File: src/rtl/loader_pkg.sv
// Shared definitions for the serial boot loader: FSM states, default frame marker,
// header field positions and the length-field decode.
package loader_pkg;

  typedef enum logic [2:0] {
    IDLE,
    ADDR_HI,
    ADDR_LO,
    LEN,
    DATA,
    CSUM
  } state_t;

  localparam logic [7:0] DEFAULT_SYNC_BYTE = 8'hA5;

  // Byte positions within a frame header.
  localparam int FIELD_SYNC    = 0;
  localparam int FIELD_ADDR_HI = 1;
  localparam int FIELD_ADDR_LO = 2;
  localparam int FIELD_LEN     = 3;
  localparam int HEADER_BYTES  = 4;

  // A length byte of zero encodes a full 256-byte payload.
  function automatic logic [8:0] len_to_count(input logic [7:0] len);
    return (len == 8'd0) ? 9'd256 : {1'b0, len};
  endfunction

endpackage

File: src/rtl/loader_timer.sv
// Inter-byte idle timer for the boot loader: clearable counter that saturates at
// timeout_cycles-1 and flags expiry while it sits there uncleared.
module loader_timer #(
  parameter int timeout_cycles = 1000000
) (
  input  logic clk,
  input  logic rst,
  input  logic clear,
  output logic expire
);

  localparam int CW = (timeout_cycles > 2) ? $clog2(timeout_cycles) : 1;
  localparam logic [CW-1:0] LIMIT = CW'(timeout_cycles - 1);

  logic [CW-1:0] count;

  always_ff @(posedge clk or posedge rst) begin
    if (rst) begin
      count <= '0;
    end else if (clear) begin
      count <= '0;
    end else if (count != LIMIT) begin
      count <= count + CW'(1);
    end
  end

  assign expire = ~clear & (count == LIMIT);

endmodule

File: src/rtl/d_ram_loader.sv
// Serial-to-RAM boot loader: parses sync/addr/len/data frames from a byte stream and
// writes the payload into data RAM. Trailing checksum byte enabled by LOADER_CHECKSUM_EN.
module d_ram_loader
  import loader_pkg::*;
#(
  parameter int         addr_width     = 12,
  parameter logic [7:0] sync_byte      = DEFAULT_SYNC_BYTE,
  parameter int         timeout_cycles = 1000000
) (
  input  logic                  clk,
  input  logic                  rst,
  input  logic [7:0]            in_data,
  input  logic                  in_valid,
  output logic                  in_ready,
  output logic [addr_width-1:0] w_addr,
  output logic [7:0]            din,
  output logic                  w_en,
  output logic                  busy,
  output logic                  cpu_hold,
  output logic                  done,
  output logic                  err
);

  localparam int HI_W = addr_width - 8;

  state_t                state, state_next;
  logic [HI_W-1:0]       addr_hi, addr_hi_next;
  logic [addr_width-1:0] pointer, pointer_next;
  logic [addr_width-1:0] w_addr_next;
  logic [8:0]            count, count_next;
  logic [7:0]            din_next;
  logic                  w_en_next, done_next, err_next;
  logic                  accept, expire, timer_clear;

  assign accept      = in_valid & in_ready;
  assign busy        = (state != IDLE);
  assign cpu_hold    = busy;
  assign timer_clear = accept | (state == IDLE);

  loader_timer #(
    .timeout_cycles(timeout_cycles)
  ) u_timer (
    .clk   (clk),
    .rst   (rst),
    .clear (timer_clear),
    .expire(expire)
  );

  always_ff @(posedge clk or posedge rst) begin
    if (rst) begin
      in_ready <= 1'b0;
    end else begin
      in_ready <= 1'b1;
    end
  end

`ifdef LOADER_CHECKSUM_EN
  logic [7:0] csum, csum_next;
  logic       csum_match;

  assign csum_match = (in_data == csum);

  // Running sum covers every header field after sync plus all payload bytes.
  always_comb begin
    csum_next = csum;
    if (accept) begin
      case (state)
        IDLE:                    if (in_data == sync_byte) csum_next = 8'd0;
        ADDR_HI, ADDR_LO, LEN,
        DATA:                    csum_next = csum + in_data;
        default:                 csum_next = csum;
      endcase
    end
  end

  always_ff @(posedge clk or posedge rst) begin
    if (rst) begin
      csum <= 8'd0;
    end else begin
      csum <= csum_next;
    end
  end
`endif

  always_ff @(posedge clk or posedge rst) begin
    if (rst) begin
      state   <= IDLE;
      addr_hi <= '0;
      pointer <= '0;
      count   <= '0;
      w_addr  <= '0;
      din     <= 8'd0;
      w_en    <= 1'b0;
      done    <= 1'b0;
      err     <= 1'b0;
    end else begin
      state   <= state_next;
      addr_hi <= addr_hi_next;
      pointer <= pointer_next;
      count   <= count_next;
      w_addr  <= w_addr_next;
      din     <= din_next;
      w_en    <= w_en_next;
      done    <= done_next;
      err     <= err_next;
    end
  end

  // Frame parser; the RAM write and done/err pulses are registered so each
  // accepted payload byte reaches the RAM exactly one cycle later.
  always_comb begin
    state_next   = state;
    addr_hi_next = addr_hi;
    pointer_next = pointer;
    count_next   = count;
    w_addr_next  = w_addr;
    din_next     = din;
    w_en_next    = 1'b0;
    done_next    = 1'b0;
    err_next     = 1'b0;

    if (accept) begin
      case (state)
        IDLE: begin
          if (in_data == sync_byte) state_next = ADDR_HI;
        end
        ADDR_HI: begin
          addr_hi_next = in_data[HI_W-1:0];
          state_next   = ADDR_LO;
        end
        ADDR_LO: begin
          pointer_next = {addr_hi, in_data};
          state_next   = LEN;
        end
        LEN: begin
          count_next = len_to_count(in_data);
          state_next = DATA;
        end
        DATA: begin
          w_en_next    = 1'b1;
          w_addr_next  = pointer;
          din_next     = in_data;
          pointer_next = pointer + addr_width'(1);
          count_next   = count - 9'd1;
          if (count == 9'd1) begin
`ifdef LOADER_CHECKSUM_EN
            state_next = CSUM;
`else
            state_next = IDLE;
            done_next  = 1'b1;
`endif
          end
        end
`ifdef LOADER_CHECKSUM_EN
        CSUM: begin
          done_next  = csum_match;
          err_next   = ~csum_match;
          state_next = IDLE;
        end
`endif
        default: state_next = IDLE;
      endcase
    end

    // Expiry only happens on a cycle with no accepted byte, so it never collides with done.
    if (expire) begin
      state_next = IDLE;
      err_next   = 1'b1;
    end
  end

endmodule

File: config.mk
export PLATFORM = asap7
export DESIGN_NAME = d_ram_loader
export DESIGN_NICKNAME = d
export VERILOG_FILES = /design/src/rtl/loader_pkg.sv /design/src/rtl/loader_timer.sv /design/src/rtl/d_ram_loader.sv
export SDC_FILE = /design/constraint.sdc
export NUM_CORES = 1
export LEC_CHECK = 0
export CORE_AREA = 1 1 9.1 13.2
export CORNER = TC
export DETAILED_ROUTE_END_ITERATION = 16
export DIE_AREA = 0 0 10.1 14.2
export DONT_BUFFER_PORTS = 1
export PLACE_DENSITY = 0.76
export SLEW_MARGIN = 20
export SYNTH_ARGS = -nofsm -noshare
export SYNTH_HDL_FRONTEND = slang
export SYNTH_SLANG_ARGS = --single-unit
File: constraint.sdc
# times in ps, capacitances in fF
create_clock -name clk -period 830 [get_ports clk]
set_input_delay 166 -clock clk [delete_from_list [all_inputs] [get_ports clk]]
set_output_delay 166 -clock clk [all_outputs]
set_load 1 [all_outputs]
File: asap7_excerpts/config.mk
# Some lines of asap7/config.mk
# The design's config.mk overrides what is set with ?=.
export DONT_USE_CELLS          = *x1p*_ASAP7* *xp*_ASAP7*
export DONT_USE_CELLS          += SDF* ICG*
export IO_PLACER_H             ?= M4
export IO_PLACER_V             ?= M5
export MIN_ROUTING_LAYER       ?= M2
export MIN_CLK_ROUTING_LAYER   ?= M4
export MAX_ROUTING_LAYER       ?= M7
File: asap7_excerpts/tech.lef
# Some lines of asap7/lef/asap7_tech_1x_201209.lef
LAYER M2
  TYPE ROUTING ;
  DIRECTION HORIZONTAL ;
  WIDTH 0.018 ;
  PITCH 0.045 0.036 ;
END M2
LAYER M3
  TYPE ROUTING ;
  DIRECTION VERTICAL ;
  PITCH 0.036 ;
  WIDTH 0.018 ;
END M3
LAYER M4
  TYPE ROUTING ;
  DIRECTION HORIZONTAL ;
  PITCH 0.048 ;
  WIDTH 0.024 ;
END M4
LAYER M5
  TYPE ROUTING ;
  DIRECTION VERTICAL ;
  PITCH 0.048 ;
  WIDTH 0.024 ;
END M5
LAYER M6
  TYPE ROUTING ;
  DIRECTION HORIZONTAL ;
  PITCH 0.064 ;
  WIDTH 0.032 ;
END M6
LAYER M7
  TYPE ROUTING ;
  DIRECTION VERTICAL ;
  PITCH 0.064 ;
  WIDTH 0.032 ;
  TYPE ROUTING ;
  DIRECTION VERTICAL ;
END M7
# Some lines of asap7/lef/asap7sc7p5t_28_R_1x_220121a.lef
SITE asap7sc7p5t
  CLASS CORE ;
  SIZE 0.054 BY 0.270 ;
END asap7sc7p5t
File: asap7_excerpts/setRC.tcl
# Some lines of asap7/setRC.tcl
# kohm/um and fF/um, for estimates until the routed wires are extracted.
set_layer_rc -layer M2 -resistance 4.62311E-02 -capacitance 1.84542E-01
set_layer_rc -layer M3 -resistance 3.63251E-02 -capacitance 1.53955E-01
set_layer_rc -layer M4 -resistance 2.03083E-02 -capacitance 1.89434E-01
set_layer_rc -layer M5 -resistance 1.93005E-02 -capacitance 1.71593E-01
set_layer_rc -layer M6 -resistance 1.18619E-02 -capacitance 1.76146E-01
set_layer_rc -layer M7 -resistance 1.25311E-02 -capacitance 1.47030E-01
set_wire_rc -signal -resistance 3.23151E-02 -capacitance 1.73323E-01
set_wire_rc -clock -resistance 5.13971E-02 -capacitance 1.44549E-01
File: asap7_excerpts/cells.lib
/* Parts of the Liberty data used for synthesis and timing (excerpt, values as in the source). It
   holds, for a selection of cell families, the type with the most instances after synthesis (run
   1). Some cells of the worst setup path after layout (run 1) are included. Delay tables are given
   for some arcs of that path. All files have the units and conditions of the first. Other cells,
   attributes and tables are omitted. */
/* asap7/lib/NLDM/asap7sc7p5t_AO_RVT_TT_nldm_211120.lib.gz */
library (asap7sc7p5t_AO_RVT_TT_nldm_211120) {
  delay_model : table_lookup;
  capacitive_load_unit (1,ff);
  leakage_power_unit : "1pW";
  time_unit : "1ps";
  voltage_unit : "1V";
  input_threshold_pct_fall : 50;
  input_threshold_pct_rise : 50;
  nom_temperature : 25;
  nom_voltage : 0.7;
  output_threshold_pct_fall : 50;
  output_threshold_pct_rise : 50;
  slew_lower_threshold_pct_fall : 10;
  slew_lower_threshold_pct_rise : 10;
  slew_upper_threshold_pct_fall : 90;
  slew_upper_threshold_pct_rise : 90;
  operating_conditions (PVT_0P7V_25C) {
    process : 1;
    temperature : 25;
    voltage : 0.7;
  }
  cell (AO21x1_ASAP7_75t_R) {
    area : 0.08748;
    leakage_power () {
      value : 121.333;
    }
    pin (Y) {
      direction : output;
      function : "(A1 * A2) + (B)";
      max_capacitance : 46.08;
    }
    pin (A1) {
      direction : input;
      capacitance : 0.556025;
    }
    pin (A2) {
      direction : input;
      capacitance : 0.57002;
    }
    pin (B) {
      direction : input;
      capacitance : 0.570737;
    }
  }
}
/* asap7/lib/NLDM/asap7sc7p5t_INVBUF_RVT_TT_nldm_220122.lib.gz */
library (asap7sc7p5t_INVBUF_RVT_TT_nldm_211120) {
  cell (INVx1_ASAP7_75t_R) {
    area : 0.04374;
    leakage_power () {
      value : 51.1588;
    }
    pin (Y) {
      direction : output;
      function : "!A";
      max_capacitance : 46.08;
    }
    pin (A) {
      direction : input;
      capacitance : 0.619928;
    }
  }
}
/* asap7/lib/NLDM/asap7sc7p5t_OA_RVT_TT_nldm_211120.lib.gz */
library (asap7sc7p5t_OA_RVT_TT_nldm_211120) {
  cell (OA21x2_ASAP7_75t_R) {
    area : 0.10206;
    leakage_power () {
      value : 177.822;
    }
    pin (Y) {
      direction : output;
      function : "(A1 * B) + (A2 * B)";
      max_capacitance : 92.16;
    }
    pin (A1) {
      direction : input;
      capacitance : 0.554684;
    }
    pin (A2) {
      direction : input;
      capacitance : 0.584891;
    }
    pin (B) {
      direction : input;
      capacitance : 0.572654;
    }
  }
}
/* asap7/lib/NLDM/asap7sc7p5t_SEQ_RVT_TT_nldm_220123.lib */
library (asap7sc7p5t_SEQ_RVT_TT_nldm_220123) {
  lu_table_template (delay_template_7x7) {
    variable_1 : input_net_transition;
    variable_2 : total_output_net_capacitance;
  }
  cell (DFFASRHQNx1_ASAP7_75t_R) {
    area : 0.37908;
    leakage_power () {
      value : 288.555;
    }
    pin (QN) {
      direction : output;
      function : "IQN";
      max_capacitance : 46.08;
      timing () {
        related_pin : "CLK";
        timing_sense : non_unate;
        timing_type : rising_edge;
        cell_fall (delay_template_7x7) {
          index_1 ("5, 10, 20, 40, 80, 160, 320");
          index_2 ("0.72, 1.44, 2.88, 5.76, 11.52, 23.04, 46.08");
          values ( \
            "52.3163, 58.133, 67.2161, 80.6453, 102.26, 141.037, 216.121", \
            "54.0278, 59.8579, 68.9454, 82.3745, 103.994, 142.767, 217.848", \
            "57.3852, 63.2169, 72.3062, 85.7377, 107.359, 146.133, 221.215", \
            "63.0432, 68.8819, 77.9739, 91.4094, 113.046, 151.79, 226.828", \
            "71.2421, 77.1001, 86.1947, 99.6339, 121.274, 160.028, 235.072", \
            "82.509, 88.3227, 97.4044, 110.844, 132.466, 171.227, 246.26", \
            "97.6352, 103.419, 112.47, 125.896, 147.549, 186.348, 261.403" \
          );
        }
      }
    }
    pin (CLK) {
      direction : input;
      capacitance : 0.462899;
    }
    pin (D) {
      direction : input;
      capacitance : 0.561679;
    }
    pin (RESETN) {
      direction : input;
      capacitance : 0.73979;
    }
    pin (SETN) {
      direction : input;
      capacitance : 1.07945;
    }
    ff (IQN,IQNN) {
      clear : "!SETN";
      clocked_on : "CLK";
      next_state : "!D";
      preset : "!RESETN";
    }
  }
}
/* asap7/lib/NLDM/asap7sc7p5t_SIMPLE_RVT_TT_nldm_211120.lib.gz */
library (asap7sc7p5t_SIMPLE_RVT_TT_nldm_211120) {
  lu_table_template (delay_template_7x7_x1) {
    variable_1 : input_net_transition;
    variable_2 : total_output_net_capacitance;
  }
  cell (NAND2x1_ASAP7_75t_R) {
    area : 0.08748;
    pin (Y) {
      direction : output;
      function : "(!A) + (!B)";
      max_capacitance : 46.08;
      timing () {
        related_pin : "A";
        timing_sense : negative_unate;
        timing_type : combinational;
        cell_rise (delay_template_7x7_x1) {
          index_1 ("5, 10, 20, 40, 80, 160, 320");
          index_2 ("0.72, 1.44, 2.88, 5.76, 11.52, 23.04, 46.08");
          values ( \
            "10.3771, 13.3413, 19.1228, 30.5845, 53.379, 98.8811, 189.833", \
            "12.0925, 15.154, 20.9162, 32.3863, 55.2153, 100.62, 191.583", \
            "15.7507, 18.7545, 24.5881, 36.0576, 58.8838, 104.254, 195.214", \
            "21.3315, 25.3203, 32.1452, 43.7216, 66.2966, 111.945, 202.613", \
            "29.1912, 34.8475, 43.9521, 58.3469, 81.6269, 126.7, 217.199", \
            "40.4332, 48.1528, 60.5689, 80.4883, 110.823, 157.212, 247.532", \
            "57.4361, 67.6185, 84.5849, 111.54, 153.242, 214.379, 309.309" \
          );
        }
      }
    }
    pin (A) {
      direction : input;
      capacitance : 0.990183;
    }
    pin (B) {
      direction : input;
      capacitance : 0.990331;
    }
  }
  cell (OR2x2_ASAP7_75t_R) {
    area : 0.08748;
    pin (Y) {
      direction : output;
      function : "(A) + (B)";
      max_capacitance : 92.16;
      timing () {
        related_pin : "B";
        timing_sense : positive_unate;
        timing_type : combinational;
        cell_rise (delay_template_7x7_x1) {
          index_1 ("5, 10, 20, 40, 80, 160, 320");
          index_2 ("1.44, 2.88, 5.76, 11.52, 23.04, 46.08, 92.16");
          values ( \
            "17.883, 21.28, 27.3658, 38.9761, 61.8587, 107.498, 198.67", \
            "19.582, 23.0386, 29.118, 40.7352, 63.635, 109.222, 200.397", \
            "22.9323, 26.2979, 32.3602, 43.7692, 66.8108, 112.457, 203.633", \
            "28.5069, 31.9444, 38.0688, 49.646, 72.5021, 118.16, 209.345", \
            "36.1369, 39.7059, 45.89, 57.5065, 80.3852, 126.075, 217.271", \
            "46.4171, 50.254, 56.6471, 68.2843, 91.2092, 137.075, 228.201", \
            "60.1183, 64.5641, 71.2658, 83.1138, 105.81, 151.416, 242.608" \
          );
        }
      }
    }
    pin (A) {
      direction : input;
      capacitance : 0.506717;
    }
    pin (B) {
      direction : input;
      capacitance : 0.520764;
    }
  }
}
* Yosys cells after proc, flatten, opt, wreduce, memory -nomap -nowiden
Index checks and enable logic that the tools add are counted.
** Operators by class
- Add/subtract/negate cells :: 3
- Equal/unequal tests :: 10
- Multiplexer cells :: 16
- Bitwise logic cells :: 4
- Reductions and logical operators :: 12
** Operators with widths (number)
- $mux 20 :: 2
- $pmux 12 s2 :: 1
- $add 20x1->20 const B :: 1
- $eq 20x20->1 const B :: 1
- $ne 20x20->1 const B :: 1
- $pmux 9 s2 :: 1
- $pmux 3 s5 :: 1
- $add 12x1->12 const B :: 1
- $mux 3 :: 4
- $eq 9x1->1 const B :: 1
- $mux 9 :: 1
- $sub 9x1->9 const B :: 1
- $eq 8x8->1 const B :: 1
- $logic_not 8->1 :: 1
- $reduce_and 2->1 :: 4
- $reduce_bool 2->1 :: 4
- $eq 3x2->1 const B :: 2
- $mux 1 :: 6
- $eq 3x1->1 const B :: 1
- $eq 3x3->1 const B :: 1
- $logic_not 3->1 :: 1
- $ne 3x2->1 const B :: 1
- $ne 3x3->1 const B :: 1
- $reduce_and 3->1 :: 1
- other kinds (4) :: 5
** Storage, ports and cells
- Bits in registers :: 72
- Bits of input ports :: 11
- Output and inout bits :: 26
- Word-level logic and storage cells :: 56

* Longest topological paths before layout
Gate-level depths: netlist (run 1).
- Depth after elaboration :: 6
- Depth in mapped cells :: 7
- Gate-level depth less buffers :: 6

* Cells and area by module
A second synthesis (run 1) with hierarchy kept.
** Unflattened totals
- Cell total of the unflattened synthesis :: 408
- Area, all modules :: 57.970 um^2
** By module, submodules not included
- d_ram_loader :: times used 1, cells an instance 304, area an instance 41.932 um^2, sequential area each 19.712 um^2
- loader_timer :: times used 1, cells an instance 104, area an instance 16.038 um^2, sequential area each 7.582 um^2

* Worst setup path before layout (run 1)
No wires, ideal clock.
- Path type :: register to output
- Start point :: reg state[0]
- End point :: out cpu_hold
- Arrival time :: 172.1 ps
- Required time :: 664.0 ps
- Slack :: 491.9 ps
- Stages on the path, launching flop included :: 6
- Buffers on the path :: 3
- Cells stage by stage :: DFFASRHQNx1 -> BUFx2 -> NAND2x1 -> OR2x2 -> BUFx2 -> BUFx2
** Between the ends
- Longest elaborated chain between the ends :: 1
** Ends and longest elaborated chain
- start: declaration :: RTL line d_ram_loader.sv:26 : state_t state, state_next;
- start signal: assignment :: RTL line d_ram_loader.sv:97 : state <= state_next;
- $reduce_bool 3->1 :: RTL line d_ram_loader.sv:36 : assign busy = (state != IDLE);
- end: declaration :: RTL line d_ram_loader.sv:19 : output logic cpu_hold,
Every way passes these cells.

* Worst setup path in the final report (run 1)
Same ends and word-level chain as after synthesis.

* Cells and area after synthesis (run 1), for the excerpt's cell types
** Instances and area
- DFFASRHQNx1 :: number 72, area of all instances 27.294 um^2
- INVx1 :: number 55, area of all instances 2.406 um^2
- AO21x1 :: number 51, area of all instances 4.461 um^2
- OA21x2 :: number 34, area of all instances 3.470 um^2
- NAND2x1 :: number 19, area of all instances 1.662 um^2
- OR2x2 :: number 9, area of all instances 0.787 um^2
- other types (27) :: number 154, area of all instances 16.300 um^2
- total :: number 394, area of all instances 56.381 um^2

* Slew, load and delay along the final worst setup path (run 1)
Extracted parasitics: loads include the wires, and delays are computed at the effective capacitance, not at the whole load.
** Launch
- Path type :: register to output
- Launch clock arrival :: 61.5 ps
** Arc by arc
- DFFASRHQNx1 :: pins CLK->QN, edges rise->fall, input wire delay 0.0 ps, input transition 20.4 ps, fanout 9, output load 7.07 fF, cell delay 90.5 ps
- NAND2x1 :: pins A->Y, edges fall->rise, input wire delay 0.4 ps, input transition 67.1 ps, fanout 4, output load 3.01 fF, cell delay 40.7 ps
- OR2x2 :: pins B->Y, edges rise->rise, input wire delay 0.2 ps, input transition 45.3 ps, fanout 4, output load 4.06 fF, cell delay 35.2 ps
** End of the path
- Arrival time :: 229.2 ps
- Required time :: 664.0 ps
- Slack :: 434.8 ps

==> impl_results.md, run 1 <==
- DP HPWL: 724 um
- # clock sinks: 72
- Routed via count: 3813
- Design Area, Final: 62.2 sq um
- # fillers: 521
- # IOs: 37
- First-pass GRT wire length: 1.63 mm
- DRT Wirelength: 1.00 mm
- Final global-route overflow total: 0
- Hold buffer count at cts: 0
- Post-route insts no fill: 549
- DR WL/cell: 1.83 um
- Netlist cell types: 33
- Final GP Congestion: 0.560
- Pwr per Cell Area: 5530 mW/mm^2
- Core ar.: 95.6 sq um
- Initial Util: 0.590
- P&R area growth vs syn: 10.2%
- Main combinational cell family by area after synthesis: compound AO/OA/AOI/OAI gates
- Setup Viol. Count Final: 0
- XOR/XNOR share of the synthesized area: 0.00853
- Worst setup path startpoint: state[0]$_DFFE_PP0P_
- Commonest non-fill, non-tap cells in the layout: 73 x TIEHIx1, 72 x DFFASRHQNx1, 54 x INVx1
- Crit path capture type: output pin
- Worst EP required: 664 ps
- Vias per Instance: 6.95
- Setup Fix Bufs, Post-CTS: 0
- H-tree levels: 3
- RSZ-0062 raised after global routing: no
- Inserted Clock Buffers: 9
- Simple-Gate Fraction of Synth Area: 0.175
- Clock transition at path regs: 20 ps
- Mapped Area: 56.4 sq um
- Crit path arrival time: 229 ps
- Seq cells post-synth: 72
- Slew HR: 0.303
- Max IR drop VDD: 1.49 mV
- Status: finished clean
- Worst-margin pin slew: 223 ps
- Clk Latency, worst-skew pair: 62 ps
- Most common cell after layout, fill and taps aside: TIEHIx1
- GRT Total Usage: 0.0898
- Placed cells: 535
- Vias in the first global route: 3527
- Drt drc: 0
- Critical path endpoint: cpu_hold
- Reg-to-reg startpoint: state[0]$_DFFE_PP0P_
- Max-slew violations: 0
- Avg Inst Size Synth: 0.143 sq um
- CP Launch Type: register
- Endpoint of the worst register-to-register path: count[5]$_DFFE_PP0P_
- Seq/Total Area, Yosys: 0.484
- Port-buffer cells: 0
- Maximum clock path buffer count: 2
- HP Class: reg2reg
- Clock root buffer master: BUFx4
- Cells after Synth: 394
- Clock skew: 3.93 ps
- Final #Nets: 469
- Count of final hold-check violations: 0
- Max cap viols: 0
- First DRT Iteration DRCs: 59
- DRT Pass-1 Iters: 4
- Placed cell area: 60.6 sq um
- TritonCTS clock tree: done
- Post-CTS sizing: 0
- ANT cells: 0
- Ys flop type: DFFASRHQNx1
- Routed Antenna Nets: 0
- Tcrit/Tclk final: 0.476
- Setup TNS: 0 ps
- Die Wd: 10.1 um
- Crit path time final: 395 ps
- Layout cell share with drive strength beyond 1: 0.189
- Largest net degree at the start of global routing: 73
- Syn. warnings: 1
- Leakage: 39.1 nW
- Full die area: 143 sq um
- Fmax: 2530 MHz
- Row Count: 44
- Complex-gate fraction of the synthesized area: 0.260
- Hold Path Stages: 1
- Adder-cell area share of the yosys netlist: 0
- Worst Setup Path Type: reg2out
- Worst R2R Path Depth: 5
- Reg-to-reg slack, setup: 460 ps
- Die H: 14.2 um
- Async SR Flop Fraction: 1.00
- Crit-path max FO: 9
==> through the flow <==
| stage | utilization | power [W] | hold WS [ps] | setup slack, ps |
|---|---|---|---|---|
| 6_report | 0.650 | 0.000343 | 57.1 | 435 |
| 5_1_grt | 0.650 | 0.000357 | 58.4 | 424 |
| 4_1_cts | 0.650 | 0.000344 | 56.8 | 433 |
| 3_5_place_dp | 0.634 | 0.000282 | 57.3 | 448 |
| 3_3_place_gp | 0.634 | 0.000280 | 57.0 | 452 |
| 2_1_floorplan | - | 0.000272 | 55.2 | 478 |
==> critical path, cell delays in order (launching register included) <==
cell and delay [ps]:
DFFASRHQNx1 90, NAND2x1 41, OR2x2 35
==> synth_stat cells (10+ instances only) <==
| cell type | n | share of area |
|---|---|---|
| OA211x2 | 10 | 0.021 |
| OR3x1 | 17 | 0.026 |
| DFFASRHQNx1 | 72 | 0.48 |
| OA21x2 | 34 | 0.062 |
| AO22x1 | 12 | 0.028 |
| NOR2x1 | 11 | 0.017 |
| BUFx2 | 19 | 0.025 |
| AO21x1 | 51 | 0.079 |
| AND3x1 | 16 | 0.025 |
| NAND2x1 | 19 | 0.029 |
| INVx1 | 55 | 0.043 |
==> sequential cells by signal (all words and copies together) (netlist names) <==
name           flops
u_timer.count     20
done               1
in_ready           1
din                8
w_addr            12
pointer           12
err                1
w_en               1
addr_hi            4
state              3
count              9
==> layer usage <==
| layer | GRT usage | up-vias | routed length [um] |
|---|---|---|---|
| M7 | 0 | - | 0 |
| M1 | - | 1418 | - |
| M6 | 0 | 0 | 0 |
| M5 | 0.0303 | 0 | 35 |
| M4 | 0.0286 | 33 | 87 |
| M3 | 0.210 | 190 | 566 |
| M2 | 0.164 | 2172 | 314 |
==> kinds of logic after synthesis <==
group	count (synthesis)
xor gates and xnor gates	3
and+or+nand+nor	105
DFF	72
buffers and inverters	76
AOI/OAI and AO/OA	137
other	1
==> report_power, final <==
part / internal (W) / switching [W]
combinational: 0.0000602 / 0.0000633
clock: 0.0000320 / 0.0000316
sequential: 0.000128 / 0.0000281
==> area by class of cell <==
type | count | area (sq um) | area share
sequential | 72 | 27.3 | 0.439
clock buffer | 14 | 1.52 | 0.0244
timing repair buffer | 2 | 0.175 | 0.00281
inverter | 55 | 2.42 | 0.0389
tap | 88 | 2.57 | 0.0413
multi-input combinational | 245 | 25.0 | 0.402
tie | 73 | 3.19 | 0.0514
==> worst min-delay path by stage <==
| stage | start | to | slack (ps) |
|---|---|---|---|
| global route | count[5]$_DFFE_PP0P_ | count[5]$_DFFE_PP0P_ | 58 |
| finish | count[5]$_DFFE_PP0P_ | count[5]$_DFFE_PP0P_ | 57 |
| floorplan | count[5]$_DFFE_PP0P_ | count[5]$_DFFE_PP0P_ | 55 |
| detailed placement | count[5]$_DFFE_PP0P_ | count[5]$_DFFE_PP0P_ | 57 |
| CTS | count[5]$_DFFE_PP0P_ | count[5]$_DFFE_PP0P_ | 57 |
| global placement | count[5]$_DFFE_PP0P_ | count[5]$_DFFE_PP0P_ | 57 |
(Power assumes the default switching activity.)
==> run 2: changes to the inputs <==
--- a/config.mk
+++ b/config.mk
@@ -5,12 +5,13 @@
 export SDC_FILE = /design/constraint.sdc
 export NUM_CORES = 1
 export LEC_CHECK = 0
-export CORE_AREA = 1 1 9.1 13.2
+export ABC_AREA = 1
+export CORE_AREA = 1 1 9.7 14.1
 export CORNER = TC
 export DETAILED_ROUTE_END_ITERATION = 16
-export DIE_AREA = 0 0 10.1 14.2
+export DIE_AREA = 0 0 10.7 15.1
 export DONT_BUFFER_PORTS = 1
-export PLACE_DENSITY = 0.76
+export PLACE_DENSITY = 0.75
 export SLEW_MARGIN = 20
 export SYNTH_ARGS = -nofsm -noshare
 export SYNTH_HDL_FRONTEND = slang
==> constraint.sdc (replaced) <==
# times in ps, capacitances in fF
create_clock -name clk -period 330 [get_ports clk]
set_input_delay 66 -clock clk [delete_from_list [all_inputs] [get_ports clk]]
set_output_delay 66 -clock clk [all_outputs]
set_load 1 [all_outputs]
==> run 2 against run 1 <==
Global-route usage fell by 0.21 points. Largest cell class is now multi-input gates. Sequential share of layout area shrank 4.7 points. Die area increased by 13%. Critical path depth increased by 1. Critical path type unchanged. Clock-buffer cell count down 2.
==> impl_results.md, run 2 <==
- Status: finished clean (unchanged)
- Port-buffer cells: 0 (unchanged)
- Async SR Flop Fraction: 1.00 (unchanged)
- Full die area: 162 sq um (was 143 sq um)
- Seq/Total Area, Yosys: 0.440 (was 0.484)
- Worst Setup Path Type: reg2out (unchanged)
- Avg Inst Size Synth: 0.131 sq um (was 0.143 sq um)
- Vias in the first global route: 3787 (was 3527)
- Cells after Synth: 472 (was 394)
- Max-slew violations: 0 (unchanged)
- Clock root buffer master: BUFx4 (unchanged)
- GRT Total Usage: 0.0877 (was 0.0898)
- Netlist cell types: 32 (was 33)
- Share of the synthesized area in the top cell type: 0.440 (was 0.484)
- Post-CTS sizing: 0 (unchanged)
- DRT Wirelength: 1.10 mm (was 1.00 mm)
- Worst R2R Path Depth: 8 (was 5)
- Worst hold start: in_data[4] (was count[5]$_DFFE_PP0P_)
- Largest cells by area after synthesis: DFFASRHQNx1 44%, NOR2x1 11%, NAND2x1 8.0%, AO21x1 7.6%, INVx1 5.7% (was DFFASRHQNx1 48%, AO21x1 7.9%, OA21x2 6.2%, INVx1 4.3%, NAND2x1 2.9%)
- First DRT Iteration DRCs: 83 (was 59)
- Crit path arrival time: 237 ps (was 229 ps)
- Top cell type by total area after synthesis: DFFASRHQNx1 (unchanged)
- Core ar.: 112 sq um (was 95.6 sq um)
- Final GP Congestion: 0.532 (was 0.560)
- Syn. warnings: 1 (unchanged)
- Largest net degree at the start of global routing: 43 (was 73)
- Slew HR: 0.613 (was 0.303)
- Final Util: 0.622 (was 0.650)
- Placed cell area: 67.8 sq um (was 60.6 sq um)
- Row Count: 48 (was 44)
- Layout cell share with drive strength beyond 1: 0.119 (was 0.189)
- Commonest cells post-synth: 81 x INVx1, 76 x NOR2x1, 72 x DFFASRHQNx1 (was 72 x DFFASRHQNx1, 55 x INVx1, 51 x AO21x1)
- # clock sinks: 72 (unchanged)
- Switching share of power: 0.413 (was 0.358)
- Leakage: 44.4 nW (was 39.1 nW)
- Internal power: 0.000571 W (was 0.000220 W)
- Hold buffer count at cts: 0 (unchanged)
- Pwr per Cell Area: 14000 mW/mm^2 (was 5530 mW/mm^2)
- Max cap viols: 0 (unchanged)
- Mapped Area: 62.0 sq um (was 56.4 sq um)
- Die Wd: 10.7 um (was 10.1 um)
- Crit-path max FO: 5 (was 9)
- TritonCTS clock tree: done (unchanged)
- Die H: 15.1 um (was 14.2 um)
- Ys flop type: DFFASRHQNx1 (unchanged)
- Endpoint of the worst register-to-register path: pointer[7]$_DFFE_PP0P_ (was count[5]$_DFFE_PP0P_)
- Maximum clock path buffer count: 2 (unchanged)
- Setup TNS: 0 ps (unchanged)
- # IOs: 37 (unchanged)
- HP Class: in2reg (was reg2reg)
- Comb power frac: 0.407 (was 0.360)
- Most common cell after layout, fill and taps aside: INVx1 (was TIEHIx1)
- Routed Antenna Nets: 0 (unchanged)
- ANT cells: 0 (unchanged)
- Design Area, Final: 69.6 sq um (was 62.2 sq um)
- P_sw: 0.000402 W (was 0.000123 W)
- RSZ-0062 raised after global routing: no (unchanged)
- Tcrit/Tclk final: 0.919
- First-pass GRT wire length: 1.81 mm (was 1.63 mm)
- Clock transition at path regs: 24 ps (was 20 ps)
- Final global-route overflow total: 0 (unchanged)
- Fmax: 3300 MHz
- Biggest regs: u_timer.count x20, pointer x12, w_addr x12 (unchanged)
- Crit path capture type: output pin (unchanged)
- Clk pwr share: 0.184 (was 0.185)
- Final #Nets: 562 (was 469)
- Crit path time final: 303 ps
- Seq cells post-synth: 72 (unchanged)
- Routed via count: 4076 (was 3813)
- DR WL/cell: 1.68 um (was 1.83 um)
- Commonest non-fill, non-tap cells in the layout: 80 x INVx1, 76 x NOR2x1, 73 x TIEHIx1 (was 73 x TIEHIx1, 72 x DFFASRHQNx1, 54 x INVx1)
- Drt drc: 0 (unchanged)
- Worst EP required: 264 ps (was 664 ps)
- Max IR drop VDD: 3.33 mV (was 1.49 mV)
- Hold Path Stages: 1 (unchanged)
- Reg-to-reg startpoint: state[0]$_DFFE_PP0P_ (unchanged)
- Clk Latency, worst-skew pair: 63 ps (was 62 ps)
- Initial Util: 0.554 (was 0.590)
- DRT Pass-1 Iters: 3 (was 4)
- Max FFs per register: 20 (unchanged)
- DP HPWL: 852 um (was 724 um)
- CP Launch Type: register (unchanged)
- Cell with the most instances after synthesis: INVx1 (was DFFASRHQNx1)
- Biggest register: u_timer.count (unchanged)
- Vias per Instance: 6.25 (was 6.95)
- Worst-margin pin slew: 124 ps (was 223 ps)
- Setup Fix Bufs, Post-CTS: 0 (unchanged)
- Clock skew: 4.30 ps (was 3.93 ps)
- Reg-to-reg slack, setup: 43 ps (was 460 ps)
- Sequential Power Share: 0.409 (was 0.455)
- Min-Delay Endpoint: din[4]$_DFFE_PP0P_ (was count[5]$_DFFE_PP0P_)
- Count of final hold-check violations: 0 (unchanged)
- Inserted Clock Buffers: 9 (unchanged)
- Setup Viol. Count Final: 0 (unchanged)
- P&R area growth vs syn: 12.2% (was 10.2%)
- H-tree levels: 3 (unchanged)
## run 2: cell count changes in the layout (fill, tap and decap cells not counted), moves of 11 or more
| cell | previous run | this run |
|---|---|---|
| INVx1 | 54 | 80 |
| NOR2x1 | 11 | 76 |
| OA21x2 | 34 | 10 |
| OAI21x1 | 9 | 20 |
| NAND2x1 | 19 | 57 |
| OR3x1 | 17 | 1 |
## run 2: power groups by stage
| stage | combinational, W | sequential [W] | clock (W) |
|---|---|---|---|
| floorplan | 0.000355 | 0.000398 | 0 |
| global placement | 0.000389 | 0.000404 | 0 |
| detailed placement | 0.000395 | 0.000405 | 0 |
| CTS | 0.000397 | 0.000398 | 0.000181 |
| global route | 0.000418 | 0.000403 | 0.000189 |
| finish | 0.000396 | 0.000398 | 0.000179 |
## run 2: layout make-up
type / instances / area, sq um
inverters: 86 / 3.94
clock buffers: 12 / 1.47
clock inverters: 4 / 0.306
flip-flops and latches: 72 / 27.3
well taps: 96 / 2.80
repair buffers: 9 / 0.904
multi-input cells: 300 / 29.7
fillers: 614 / 42.4
tie cells: 73 / 3.19
## run 2: critical path, stage by stage, from the launching register on
cell and delay, ps:
DFFASRHQNx1 87, AND2x2 41, NAND2x1 18, BUFx3 25
## run 2: stage by stage
stage                     power (W)  hold slack [ps]  std cells  worst slack [ps]
final                      0.000973             3.96        652              26.6
after global routing        0.00101            0.767        652              17.7
after CTS                  0.000977             2.74        652              25.6
after detailed placement   0.000800             58.1        636              43.0
after global placement     0.000793             56.9        636              50.1
after floorplan            0.000753             55.4        544              59.8
## run 2: layer usage
layer  vias to the layer above  track usage  wire length (um)
M4                          36       0.0281                91
M3                         205        0.198               622
M5                           0       0.0227                28
M2                        2270        0.174               356
M7                           -            0                 0
M1                        1565            -                 -
M6                           0            0                 0
## run 2: cell families after synthesis
family | Yosys count | share of synthesized area
compound gates | 109 | 0.181
simple gates | 185 | 0.282
buf+inv | 99 | 0.0804
xor+xnor | 6 | 0.0155
other cells | 1 | 0.000705
flops | 72 | 0.440
## run 2: worst max-delay path by stage
stage / endpoint / start / slack, ps / cells past startpoint
after floorplan: pointer[5]$_DFFE_PP0P_ / state[1]$_DFFE_PP0P_ / 60 / 7
after global placement: pointer[7]$_DFFE_PP0P_ / state[0]$_DFFE_PP0P_ / 50 / 8
after detailed placement: pointer[7]$_DFFE_PP0P_ / state[0]$_DFFE_PP0P_ / 43 / 8
after CTS: busy / state[2]$_DFFE_PP0P_ / 26 / 3
after global routing: busy / state[2]$_DFFE_PP0P_ / 18 / 3
final: busy / state[2]$_DFFE_PP0P_ / 27 / 3
==> run 3: changes to the inputs <==
==> constraint.sdc (replaced) <==
# times in ps, capacitances in fF
create_clock -name clk -period 330 [get_ports clk]
set_input_delay 49.5 -clock clk [delete_from_list [all_inputs] [get_ports clk]]
set_output_delay 49.5 -clock clk [all_outputs]
set_load 1 [all_outputs]
==> run 3 against run 2 <==
Fmax grew 5.1%. Clock power barely moved. Core utilization rose by 0.60 points. Global-route usage increased by 0.29 points. Sequential share of layout area is 0.37 points lower. Final cell count rose by 1.4%. Largest cell class unchanged.
==> impl_results.md, run 3 (synthesis gave the netlist of run 2 again) <==
- Status: finished clean (unchanged)
- Clock transition at path regs: 24 ps (about the same)
- Leakage: 45.1 nW (was 44.4 nW)
- Vias in the first global route: 3936 (was 3787)
- Routed Antenna Nets: 0 (unchanged)
- Setup Viol. Count Final: 0 (unchanged)
- Routed via count: 4081 (was 4076)
- # fillers: 604 (was 614)
- P&R area growth vs syn: 13.3% (was 12.2%)
- Internal power: 0.000575 W (was 0.000571 W)
- P_sw: 0.000403 W (was 0.000402 W)
- Final global-route overflow total: 0 (unchanged)
- DR WL M3: 635 um (was 622 um)
- DP HPWL: 849 um (was 852 um)
- Fin worst setup slack: 41.3 ps (was 26.6 ps)
- CP Launch Type: register (unchanged)
- Comb power frac: 0.407 (about the same)
- Crit path time final: 289 ps (was 303 ps)
- Post-CTS sizing: 0 (unchanged)
- Crit path arrival time: 334 ps (was 237 ps)
- DR WL/cell: 1.70 um (was 1.68 um)
- M4 Wirelength: 91 um (unchanged)
- Die Wd: 10.7 um (unchanged)
- Tcrit/Tclk final: 0.875 (was 0.919)
- Worst Setup Path Type: reg2reg (was reg2out)
- Fmax: 3460 MHz (was 3300 MHz)
- Count of final hold-check violations: 0 (unchanged)
- RSZ-0062 raised after global routing: no (unchanged)
- ANT cells: 0 (unchanged)
- Row Count: 48 (unchanged)
- Crit path capture type: register (was output pin)
- Most common cell after layout, fill and taps aside: INVx1 (unchanged)
- Reg-to-reg startpoint: state[0]$_DFFE_PP0P_ (unchanged)
- Worst hold start: in_data[3] (was in_data[4])
- Core ar.: 112 sq um (unchanged)
- Setup TNS: 0 ps (unchanged)
- Inserted Clock Buffers: 9 (unchanged)
- GRT Total Usage: 0.0906 (was 0.0877)
- Switching share of power: 0.412 (was 0.413)
- Reg-to-reg slack, setup: 41 ps (was 43 ps)
- Port-buffer cells: 0 (unchanged)
- Clk pwr share: 0.186 (was 0.184)
- Max IR drop VDD: 3.20 mV (was 3.33 mV)
- Maximum clock path buffer count: 2 (unchanged)
- Drt drc: 0 (unchanged)
- Place WS: 42.9 ps (was 43.0 ps)
- Biggest regs: u_timer.count x20, pointer x12, w_addr x12 (unchanged)
- Worst EP required: 375 ps (was 264 ps)
- DRT Pass-1 Iters: 3 (unchanged)
- Sequential Power Share: 0.407 (was 0.409)
- Max-slew violations: 0 (unchanged)
- Final GP Congestion: 0.533 (was 0.532)
- Pwr per Cell Area: 13900 mW/mm^2 (was 14000 mW/mm^2)
- Die H: 15.1 um (unchanged)
- Max cap viols: 0 (unchanged)
- M2 wire length: 365 um (was 356 um)
- Commonest non-fill, non-tap cells in the layout: 80 x INVx1, 76 x NOR2x1, 73 x TIEHIx1 (unchanged)
- Clock skew: 4.23 ps (was 4.30 ps)
- TritonCTS clock tree: done (unchanged)
- Slew HR: 0.620 (was 0.613)
- Min-Delay Endpoint: din[3]$_DFFE_PP0P_ (was din[4]$_DFFE_PP0P_)
- H-tree levels: 3 (unchanged)
- Vias per Instance: 6.17 (was 6.25)
- Full die area: 162 sq um (unchanged)
- Hold Path Stages: 2 (was 1)
- Max FFs per register: 20 (unchanged)
- First DRT Iteration DRCs: 92 (was 83)
- First-pass GRT wire length: 1.85 mm (was 1.81 mm)
- Layout cell share with drive strength beyond 1: 0.133 (was 0.119)
- Worst-margin pin slew: 122 ps (was 124 ps)
- Clk Latency, worst-skew pair: 64 ps (was 63 ps)
- # IOs: 37 (unchanged)
- Clock root buffer master: BUFx4 (unchanged)
- HP Class: in2reg (unchanged)
- Worst R2R Path Depth: 7 (was 8)
- Biggest register: u_timer.count (unchanged)
- Initial Util: 0.554 (unchanged)
- Final #Nets: 571 (was 562)
- Largest net degree at the start of global routing: 43 (unchanged)
- Endpoint of the worst register-to-register path: count[8]$_DFFE_PP0P_ (was pointer[7]$_DFFE_PP0P_)
- Crit-path max FO: 23 (was 5)
- # clock sinks: 72 (unchanged)
- DRT Wirelength: 1.12 mm (was 1.10 mm)
[run 3: power by group through the flow]
stage | Combinational, W | Sequential [W] | Clock [W]
after detailed placement | 0.000394 | 0.000405 | 0
after global placement | 0.000390 | 0.000404 | 0
after global routing | 0.000419 | 0.000403 | 0.000192
after floorplan | 0.000355 | 0.000398 | 0
after CTS | 0.000399 | 0.000398 | 0.000184
final | 0.000398 | 0.000398 | 0.000182
[run 3: worst max-delay path, cell delays in order, from the launching register on]
cell,delay [ps]
DFFASRHQNx1,83
NAND2x2,30
NOR2x2,19
BUFx3,49
NOR2x1,31
AND3x1,33
OAI21x1,11
NAND2x1,12
[run 3: repair_timing]
| action | in CTS | in global routing |
|---|---|---|
| endpoints found under the hold margin | 40 | 0 |
| setup buffers | 0 | 0 |
| hold buffers | 9 | 0 |
[run 3: area by class of cell]
type | count | area [sq um] | area share
flip-flops and latches | 72 | 27.3 | 0.388
well taps | 96 | 2.80 | 0.0398
repair buffers | 18 | 1.56 | 0.0222
clock inverters | 4 | 0.292 | 0.00415
multi-input cells | 300 | 29.7 | 0.423
tie cells | 73 | 3.19 | 0.0454
clock buffers | 12 | 1.50 | 0.0214
inverters | 86 | 3.94 | 0.0560
[run 3: worst max-delay path by stage]
stage                                  end  cells past startpoint                  from
finish                count[8]$_DFFE_PP0P_                      7  state[0]$_DFFE_PP0P_
global route          count[8]$_DFFE_PP0P_                      7  state[0]$_DFFE_PP0P_
CTS                   count[8]$_DFFE_PP0P_                      7  state[0]$_DFFE_PP0P_
detailed placement    count[8]$_DFFE_PP0P_                      7  state[0]$_DFFE_PP0P_
global placement    pointer[7]$_DFFE_PP0P_                      8  state[0]$_DFFE_PP0P_
floorplan           pointer[5]$_DFFE_PP0P_                      7  state[1]$_DFFE_PP0P_
[run 3: layer usage]
layer,vias up,global-route usage,share of wire
M1,1583,-,-
M2,2282,0.179,0.33
M3,187,0.206,0.57
M4,29,0.0250,0.081
M5,0,0.0271,0.025
M6,0,0,0
M7,-,0,0
[run 3: metrics by stage]
step | hold slack, ps | utilization | cell area, sq um | power (W) | instances
6_report | 4.52 | 0.628 | 70.3 | 0.000978 | 661
3_3_place_gp | 56.9 | 0.606 | 67.8 | 0.000793 | 636
3_5_place_dp | 57.3 | 0.606 | 67.8 | 0.000799 | 636
4_1_cts | 2.81 | 0.628 | 70.3 | 0.000981 | 661
2_1_floorplan | 55.3 | - | 65.2 | 0.000753 | 544
5_1_grt | 0.0504 | 0.628 | 70.3 | 0.00102 | 661
